**config.mk**
```make
export PLATFORM = ihp-sg13g2
export DESIGN_NAME = sm4_key_sched_ctrl
export DESIGN_NICKNAME = d
export VERILOG_FILES = /design/src/rtl/sm4_pkg.sv /design/src/rtl/sm4_rk_bank.sv /design/src/rtl/sm4_key_sched_ctrl.sv
export SDC_FILE = /design/constraint.sdc
export NUM_CORES = 2
export LEC_CHECK = 0
export BUFFER_PORTS_ARGS = -buffer_cell sg13g2_buf_4
export CAP_MARGIN = 20
export CORE_MARGIN = 22
export CORE_UTILIZATION = 43
export CTS_CLUSTER_SIZE = 7
export DETAILED_ROUTE_END_ITERATION = 10
export HOLD_SLACK_MARGIN = 0.1
export PLACE_DENSITY_LB_ADDON = 0.15
export SKIP_CTS_REPAIR_TIMING = 1
export SYNTH_ARGS = -nofsm -noshare
export SYNTH_HDL_FRONTEND = slang
export SYNTH_SLANG_ARGS = --single-unit
```
**constraint.sdc**
```tcl
create_clock -name i_clk -period 26.6 [get_ports i_clk]
set_clock_uncertainty 0.2 [all_clocks]
set_input_delay 6.65 -clock i_clk [delete_from_list [all_inputs] [get_ports i_clk]]
set_output_delay 6.65 -clock i_clk [all_outputs]
set_load 0.01 [all_outputs]
```
**src/rtl/sm4_pkg.sv**
```systemverilog
// Shared SM4 definitions: round count, key-schedule FSM encoding and the FK/CK
// constants used by the key-expansion round stage.
package sm4_pkg;

    localparam int SM4_ROUNDS     = 32;
    localparam int SM4_BANK_DEPTH = 32;
    localparam int SM4_BANK_AW    = 5;

    typedef enum logic [1:0] {
        ST_IDLE  = 2'd0,
        ST_ISSUE = 2'd1,
        ST_WAIT  = 2'd2,
        ST_ERR   = 2'd3
    } ks_state_e;

    // System parameter FK, applied by the stage to MK at round 0.
    localparam logic [127:0] SM4_FK = 128'hA3B1BAC6_56AA3350_677D9197_B27022DC;

    // CK[i] byte j = (4*i + j) * 7 mod 256, most significant byte first.
    function automatic logic [31:0] sm4_ck(input logic [SM4_BANK_AW-1:0] idx);
        logic [31:0] ck;
        logic [7:0]  base;
        base = {1'b0, idx, 2'b00};
        ck   = '0;
        for (int j = 0; j < 4; j++) begin
            ck[31-8*j -: 8] = 8'((base + 8'(j)) * 8'd7);
        end
        return ck;
    endfunction

endpackage

```
**src/rtl/sm4_rk_bank.sv**
```systemverilog
// 32x32 round-key register file: one write port, one registered read port that
// can reverse the index for decryption. Cleared by the asynchronous reset.
module sm4_rk_bank
    import sm4_pkg::*;
(
    input  logic                   i_clk,
    input  logic                   i_rst,
    input  logic                   i_we,
    input  logic [SM4_BANK_AW-1:0] i_waddr,
    input  logic [31:0]            i_wdata,
    input  logic [SM4_BANK_AW-1:0] i_raddr,
    input  logic                   i_rdecrypt,
    output logic [31:0]            o_rdata
);

    logic [31:0]            entry_q [SM4_BANK_DEPTH];
    logic [SM4_BANK_AW-1:0] raddr_eff;
    logic [31:0]            rdata_reg;

    // 31 - addr is the bitwise complement for a 5-bit index.
    assign raddr_eff = i_rdecrypt ? ~i_raddr : i_raddr;

    genvar gi;
    generate
        for (gi = 0; gi < SM4_BANK_DEPTH; gi++) begin : g_entry
            logic [31:0] entry_reg;

            always_ff @(posedge i_clk or posedge i_rst) begin
                if (i_rst) begin
                    entry_reg <= '0;
                end else if (i_we && (i_waddr == SM4_BANK_AW'(gi))) begin
                    entry_reg <= i_wdata;
                end
            end

            assign entry_q[gi] = entry_reg;
        end
    endgenerate

    // Read samples pre-write contents, so a same-cycle write returns old data.
    always_ff @(posedge i_clk or posedge i_rst) begin
        if (i_rst) begin
            rdata_reg <= '0;
        end else begin
            rdata_reg <= entry_q[raddr_eff];
        end
    end

    assign o_rdata = rdata_reg;

endmodule

```
**src/rtl/sm4_key_sched_ctrl.sv**
```systemverilog
// SM4 key-expansion controller: drives the single-round stage through all
// rounds, banks each round key and serves them through a registered read port.
module sm4_key_sched_ctrl
    import sm4_pkg::*;
#(
    parameter int ROUNDS  = SM4_ROUNDS,
    parameter int TIMEOUT = 15
) (
    input  logic         i_clk,
    input  logic         i_rst,
    input  logic [127:0] i_key,
    input  logic         i_key_valid,
    output logic         o_key_ready,
    output logic [7:0]   o_ks_round,
    output logic [127:0] o_ks_key,
    output logic         o_ks_valid,
    input  logic [31:0]  i_ks_rk,
    input  logic         i_ks_rk_valid,
    input  logic [127:0] i_ks_state,
    input  logic [4:0]   i_rd_addr,
    input  logic         i_rd_decrypt,
    output logic [31:0]  o_rd_rk,
    output logic         o_keys_ready,
    output logic         o_busy,
    output logic         o_err
);

    localparam int TW = $clog2(TIMEOUT + 1);

    ks_state_e    state_reg, state_next;
    logic [4:0]   round_reg, round_next;
    logic [127:0] kstate_reg, kstate_next;
    logic [TW-1:0] tcnt_reg, tcnt_next;
    logic         keys_ready_reg, keys_ready_next;
    logic         err_reg, err_next;
    logic         key_ready_reg;
    logic         ks_valid_reg;
    logic         busy_reg;
    logic         bank_we;

    always_comb begin
        state_next      = state_reg;
        round_next      = round_reg;
        kstate_next     = kstate_reg;
        tcnt_next       = tcnt_reg;
        keys_ready_next = keys_ready_reg;
        err_next        = err_reg;
        bank_we         = 1'b0;

        case (state_reg)
            ST_IDLE: begin
                if (i_key_valid && key_ready_reg) begin
                    kstate_next     = i_key;
                    round_next      = '0;
                    keys_ready_next = 1'b0;
                    err_next        = 1'b0;
                    state_next      = ST_ISSUE;
                end
            end
            ST_ISSUE: begin
                tcnt_next  = '0;
                state_next = ST_WAIT;
            end
            ST_WAIT: begin
                if (i_ks_rk_valid) begin
                    bank_we     = 1'b1;
                    kstate_next = i_ks_state;
                    if (round_reg == 5'(ROUNDS - 1)) begin
                        keys_ready_next = 1'b1;
                        state_next      = ST_IDLE;
                    end else begin
                        round_next = round_reg + 5'd1;
                        state_next = ST_ISSUE;
                    end
                end else if (tcnt_reg == TW'(TIMEOUT - 1)) begin
                    // Raised on entry so the flag is already visible in ERR.
                    err_next   = 1'b1;
                    state_next = ST_ERR;
                end else begin
                    tcnt_next = tcnt_reg + 1'b1;
                end
            end
            ST_ERR: begin
                state_next = ST_IDLE;
            end
            default: begin
                state_next = ST_IDLE;
            end
        endcase
    end

    // Status outputs are registered from the next state so they align with it.
    always_ff @(posedge i_clk or posedge i_rst) begin
        if (i_rst) begin
            state_reg      <= ST_IDLE;
            round_reg      <= '0;
            kstate_reg     <= '0;
            tcnt_reg       <= '0;
            keys_ready_reg <= 1'b0;
            err_reg        <= 1'b0;
            key_ready_reg  <= 1'b0;
            ks_valid_reg   <= 1'b0;
            busy_reg       <= 1'b0;
        end else begin
            state_reg      <= state_next;
            round_reg      <= round_next;
            kstate_reg     <= kstate_next;
            tcnt_reg       <= tcnt_next;
            keys_ready_reg <= keys_ready_next;
            err_reg        <= err_next;
            key_ready_reg  <= (state_next == ST_IDLE);
            ks_valid_reg   <= (state_next == ST_ISSUE);
            busy_reg       <= (state_next == ST_ISSUE) || (state_next == ST_WAIT);
        end
    end

    sm4_rk_bank u_bank (
        .i_clk      (i_clk),
        .i_rst      (i_rst),
        .i_we       (bank_we),
        .i_waddr    (round_reg),
        .i_wdata    (i_ks_rk),
        .i_raddr    (i_rd_addr),
        .i_rdecrypt (i_rd_decrypt),
        .o_rdata    (o_rd_rk)
    );

    assign o_key_ready  = key_ready_reg;
    assign o_ks_round   = {3'b000, round_reg};
    assign o_ks_key     = kstate_reg;
    assign o_ks_valid   = ks_valid_reg;
    assign o_keys_ready = keys_ready_reg;
    assign o_busy       = busy_reg;
    assign o_err        = err_reg;

endmodule

```
Word-level counts from Yosys, hierarchy flattened
Cells that the tools add are included.

Flip-flop bits (word level): 1200. Input bits: 298. ROM bits: 0. Memories: 0. Word-level logic and storage cells: 163. Output and inout port bits: 173. Latch bits: 0. Memory bits (writable): 0.

Eq/ne operators: 44. Bitwise logic cells: 2. Mux-type cells: 28. $add $sub $neg: 2. Shift-type cells: 0. Div/mod/pow operators: 0. Magnitude comparators: 1. $mul: 0. Reduce and logical (&&, ||, !) cells: 44.

Operator list (number): two-way mux 128 bit (2); case mux 128 bit (2 select lines) (1); binary-select mux 32 bit (select 5 bit) (1); == test 5 bit (second input constant) (16); two-way mux 32 bit (2); == test 5 x 4 -> 1 bit (second input constant) (8); logical AND 1 bit (33); == test 5 x 3 -> 1 bit (second input constant) (4); two-way mux 5 bit (4); inequality test 2 bit (second input constant) (7); AND reduction 4 bit (3); == test 5 x 2 -> 1 bit (second input constant) (2); case mux 5 bit (2 select lines) (1); two-way mux 1 bit (8); two-way mux 4 bit (2); case mux 2 bit (4 select lines) (1); case mux 4 bit (2 select lines) (1); == test 2 bit (second input constant) (3); greater-or-equal comparator 6 bit (second input constant) (1); two-way mux 2 bit (3); NOT 5 -> 6 bit (1); AND reduction 3 bit (2); adder 5 x 1 -> 5 bit (second input constant) (1); == test 5 x 1 -> 1 bit (second input constant) (1); 9 further kinds (13).

Logic depth before layout (Yosys ltp)
Depth after elaboration: 6. Depth in mapped cells: 12. Mapped depth without buffers: 6.

Cells and area by module
Synthesis repeated with hierarchy kept, for this count alone.

Cell total of the unflattened synthesis: 4571. Area total of the unflattened synthesis: 109466.7 sq um.

By module, submodules not included: sm4_rk_bank (sequential area each 51732.2 sq um, cells each 4055, times used 1, area each 96052.9 sq um); sm4_key_sched_ctrl (sequential area each 7054.4 sq um, cells each 516, times used 1, area each 13413.8 sq um).

Worst setup path after synthesis
No wires, ideal clock.

Path kind: input port to flip-flop. Start point: input i_rd_decrypt. End point: register u_bank.rdata_reg[1], in the netlist u_bank.o_rdata[1]. Buffers on the path: 4. Arrival: 7639 ps. Setup time: 138 ps. Stages on the path: 9. Required time: 26262 ps. Path slack: 18623 ps. Path through: buf_8 -> buf_8 -> buf_8 -> buf_4 -> mux4_1 -> o21ai_1 -> a221oi_1 -> nor4_1 -> a221oi_1.

Longest elaborated chain between the ends: 5.

RTL lines: start: declaration (line sm4_key_sched_ctrl.sv:21) `input logic i_rd_decrypt,`; two-way mux 5 bit (line sm4_rk_bank.sv:21) `assign raddr_eff = i_rdecrypt ? ~i_raddr : i_raddr;`; NOT 5 -> 6 bit (implied by the code) (line sm4_rk_bank.sv:45) `rdata_reg <= entry_q[raddr_eff];`; binary-select mux 32 bit (select 5 bit) (line sm4_rk_bank.sv:45); two-way mux 32 bit (implied by the code) (2 in a row) (line sm4_rk_bank.sv:45); end signal: assignment (line sm4_rk_bank.sv:45); end: declaration (line sm4_rk_bank.sv:18) `logic [31:0] rdata_reg;`.

No other way between the ends. The select of a mux whose other input is x is not followed. A chain may end at the register's enable or synchronous reset.

Worst setup path after layout
Start point: input i_rd_addr[0]. End point: register u_bank.rdata_reg[6], in the netlist u_bank.o_rdata[6].

Longest elaborated chain between the ends: 6.

RTL lines: start: declaration (line sm4_key_sched_ctrl.sv:20) `input logic [4:0] i_rd_addr,`; NOT 5 bit (line sm4_rk_bank.sv:21); two-way mux 5 bit * (line sm4_rk_bank.sv:21); NOT 5 -> 6 bit (implied by the code) * (line sm4_rk_bank.sv:45); binary-select mux 32 bit (select 5 bit) * (line sm4_rk_bank.sv:45); two-way mux 32 bit (implied by the code) * (2 in a row) (line sm4_rk_bank.sv:45).

Every way passes the cells marked *; elsewhere a longest branch is shown, timed or not. The select of a mux whose other input is x is not followed.

==> metrics.json <==
{
  "outcome": {"value": "finished, violations left"},
  "failed_checks": {"value": "fanout limit"},
  "synth_seq_area_share": {"value": 52.6, "unit": "%"},
  "fin_setup_tns": {"value": 0, "unit": "ns"},
  "grt_util_all_layers": {"value": 10.6, "unit": "%"},
  "die-area": {"value": 0.307, "unit": "mm²"},
  "avgViaCountPerCell": {"value": 6.83},
  "chipHeight": {"value": 554, "unit": "µm"},
  "max_cap_violations": {"value": 0},
  "cts_made_buffers": {"value": 221},
  "insertion_delay": {"value": 0.44, "unit": "ns"},
  "detail-route-antenna-nets": {"value": 0},
  "synth_xor_area_share": {"value": 0.0649, "unit": "%"},
  "slowest_delay": {"value": 0.37, "unit": "ns"},
  "design.portCount": {"value": 471},
  "first_global_vias": {"value": 47200},
  "synth_compound_area_share": {"value": 8.41, "unit": "%"},
  "die_width": {"value": 554, "unit": "µm"},
  "pwr_density_cell": {"value": 42.2, "unit": "mW/mm²"},
  "detailedPlace.worstSlack": {"value": 16.66, "unit": "ns"},
  "report.final.slew_viol_count": {"value": 0},
  "synth-seq-cells": {"value": 1200},
  "setup_slack": {"value": 17.08, "unit": "ns"},
  "clock_root_buffer_master": {"value": "buf_16"},
  "cts.clk_slew.worst_paths": {"value": 0.02, "unit": "ns"},
  "grt_antenna_before_repair": {"value": 1},
  "worst_setup_path_start_kind": {"value": "input pin"},
  "antenna_cells": {"value": 0},
  "yosys.cell_types.count": {"value": 33},
  "route.detailed.wl_per_inst": {"value": 40.7, "unit": "µm"},
  "irDropWorstVdd": {"value": 1.24, "unit": "mV"},
  "path_max_fanout": {"value": 8},
  "number_of_iterations_in_the_first_detailed_routing_pass": {"value": 5},
  "crit_path_cell_trace": {"value": "buf_4 > buf_1 > buf_1 > buf_1 > buf_1 > buf_1 > buf_1 > buf_1 > buf_1 > buf_1 > buf_1 > mux4_1 > mux2_1 > a22oi_1 > a221oi_1"},
  "min_hold_slack": {"value": 0.0796, "unit": "ns"},
  "critical_path_required": {"value": 26.70, "unit": "ns"},
  "max-slew-margin-rel": {"value": 43.3, "unit": "%"},
  "swShare": {"value": 19.4, "unit": "%"},
  "synth_mux_area_share": {"value": 22.4, "unit": "%"},
  "ctsHtreeMaxLevel": {"value": 5},
  "yosys_most_used_dff": {"value": "dfrbpq_1"},
  "drv_fanout": {"value": 1},
  "internal_portion_of_total_power": {"value": 4.34, "unit": "mW"},
  "cts_tree": {"value": "done"},
  "worst_slew_pin_slew": {"value": 1.42, "unit": "ns"},
  "start_util": {"value": 43.3, "unit": "%"},
  "power.sequential.fraction": {"value": 52.4, "unit": "%"},
  "drive_gt1_share": {"value": 11.3, "unit": "%"},
  "syn_area_per_cell": {"value": 20.9, "unit": "µm²"},
  "totalPowerFinal": {"value": 5.40, "unit": "mW"},
  "routed-via-count": {"value": 43100},
  "dr.first_iter.drc_count": {"value": 2057},
  "globalRouteOverflowTotal": {"value": 0},
  "design.final.nets": {"value": 6607},
  "ys.warnings.count": {"value": 1},
  "timing_hold_violations_final": {"value": 0},
  "p_switching": {"value": 1.05, "unit": "mW"},
  "clkPwrFrac": {"value": 34.8, "unit": "%"},
  "fmax": {"value": 0.105, "unit": "GHz"},
  "first_pass_grt_wire_length": {"value": 375000, "unit": "µm"},
  "arrival_time_reported_for_the_critical_path_endpoint": {"value": 9.62, "unit": "ns"},
  "timing.final.crit_period": {"value": 9.52, "unit": "ns"},
  "report.final.setup_viol": {"value": 0},
  "synthSimpleGateAreaFrac": {"value": 9.42, "unit": "%"},
  "critPathCaptureType": {"value": "register"},
  "detailed_route_wire_length": {"value": 257000, "unit": "µm"},
  "netlist_area": {"value": 0.112, "unit": "mm²"},
  "design.core.area": {"value": 0.258, "unit": "mm²"},
  "power_leakage": {"value": 9080, "unit": "nW"},
  "clock_tree.buffer_depth": {"value": 4},
  "num-fill-cells": {"value": 14000},
  "worstHoldPathType": {"value": "reg -> reg"},
  "combinationalPowerShare": {"value": 12.8, "unit": "%"},
  "clkSinkCount": {"value": 1200},
  "main_combinational_cell_family_by_area_after_synthesis": {"value": "multiplexers"},
  "final_min_period_over_clock_period": {"value": 35.8, "unit": "%"},
  "placementRows": {"value": 134},
  "timing.setup.critical_path_class": {"value": "in -> reg"},
  "area_growth_syn_to_layout": {"value": 14.4, "unit": "%"},
  "number_of_instances_in_the_synthesized_netlist": {"value": 5339},
  "final_hpwl_from_detailed_placement": {"value": 199000, "unit": "µm"},
  "largest_register_ffs": {"value": 1024},
  "path_common_cell": {"value": "buf_1"},
  "drc_errors": {"value": 0},
  "gpl.final_weighted_congestion": {"value": 0.613},
  "numPortBuffers": {"value": 467},
  "grt_start_max_net_pins": {"value": 17},
  "grt_setup_unrepaired": {"value": "false"},
  "tap-cell-count": {"value": 0},
  "timing.critical_path.slowest_stage_cell": {"value": "buf_1"},
  "r2r_setup_slack": {"value": 23.42, "unit": "ns"}
}
==> stage by stage <==
| step | cells | area [µm²] | util [%] |
|---|---|---|---|
| after floorplan | 5341 | 112000 | - |
| after global placement | 6082 | 117000 | 45.4 |
| after detailed placement | 6082 | 117000 | 45.4 |
| after CTS | 6316 | 128000 | 49.5 |
| after global routing | 6320 | 128000 | 49.5 |
| final | 6320 | 128000 | 49.5 |
==> power groups by stage <==
stage	Combinational [mW]	Clock [mW]	Sequential, mW
after floorplan	0.387	0	2.92
final	0.689	1.88	2.83
after CTS	0.687	1.88	2.83
after global placement	0.683	0	2.85
after global routing	0.755	1.95	2.85
after detailed placement	0.689	0	2.85
==> per-layer routing <==
layer   global-route usage [%]  routed length, µm  vias up
Metal4                   0.139               4420        0
Metal1                       -                  -    21900
Metal2                    22.0             117000    20600
Metal3                    20.4             136000      597
Metal5                       0                  0        -
==> final timing paths <==
path / cells after the start / endpoint / startpoint
min in group asynchronous: 2 / o_ks_key[14]$_DFFE_PP0P_ / i_rst
hold reg to reg: 2 / o_ks_key[67]$_DFFE_PP0P_ / o_ks_key[67]$_DFFE_PP0P_
max in group asynchronous: 11 / u_bank.g_entry[24].entry_reg[2]$_DFFE_PP0P_ / i_rst
hold / removal: 2 / o_ks_key[67]$_DFFE_PP0P_ / o_ks_key[67]$_DFFE_PP0P_
setup / recovery: 15 / u_bank.o_rdata[6]$_DFF_PP0_ / i_rd_addr[0]
setup reg to reg: 6 / u_bank.g_entry[19].entry_reg[0]$_DFFE_PP0P_ / state_reg[1]$_DFF_PP0_
==> final cells by class <==
| type | count | area (µm²) | area share (%) |
|---|---|---|---|
| flip-flops and latches | 1200 | 58800 | 46.0 |
| multi-input cells | 3477 | 45000 | 35.2 |
| repair buffers | 1346 | 13200 | 10.3 |
| clock buffers | 233 | 10600 | 8.26 |
| inverters | 60 | 328 | 0.257 |
| tie cells | 3 | 21.8 | 0.0170 |
| clock inverters | 1 | 10.9 | 0.00851 |
==> worst max-delay path, delay by kind of cell <==
kind	cells	cell delay [ns]
buffers and inverters	11	2.39
muxes	2	0.40
AOI/OAI and AO/OA	2	0.18
==> layout by cell type (no fill, tap or decap), drive strengths merged <==
cell type	instances
nor4	126
tielo	3
nor3	46
inv	61
or2	84
nor2b	51
and2	157
a22oi	98
dfrbpq	1200
o21ai	482
nor2	361
mux4	108
nand3b	6
nand3	53
xnor2	3
mux2	1151
xor2	2
nand2	268
nand4	19
buf	1575
a221oi	84
a21o	4
dlygate4sd3	4
a21oi	297
nand2b	74
or3	2
and3	1
==> cells in the mapped netlist (3+ instances only) <==
master | n | area [µm²]
dfrbpq_1 | 1200 | 58800
nor3_2 | 3 | 49.0
and2_1 | 157 | 1420
mux2_1 | 1151 | 20900
inv_1 | 60 | 327
nand3b_1 | 6 | 76.2
nand4_1 | 19 | 207
a221oi_1 | 84 | 1220
nand3_1 | 53 | 481
xnor2_1 | 3 | 43.5
nand2_1 | 268 | 1950
a22oi_1 | 98 | 1060
a21oi_1 | 297 | 2690
nor2_1 | 359 | 2610
nor3_1 | 43 | 390
nand2b_1 | 74 | 671
o21ai_1 | 482 | 4370
buf_8 | 139 | 3280
or2_1 | 84 | 762
nor4_1 | 125 | 1360
a21o_1 | 4 | 50.8
nor2b_1 | 46 | 417
mux4_1 | 108 | 4120
buf_4 | 115 | 1670
buf_2 | 127 | 1150
buf_1 | 220 | 1600
nor2b_2 | 5 | 63.5
==> cells by family after synthesis <==
| kind of cell | count (synthesis) |
|---|---|
| flops | 1200 |
| buf+inv | 661 |
| xor+xnor | 5 |
| simple gates | 1248 |
| compound gates | 965 |
| other cells | 1 |
| mux | 1259 |
Note: power is estimated with default switching activity, not from simulation.
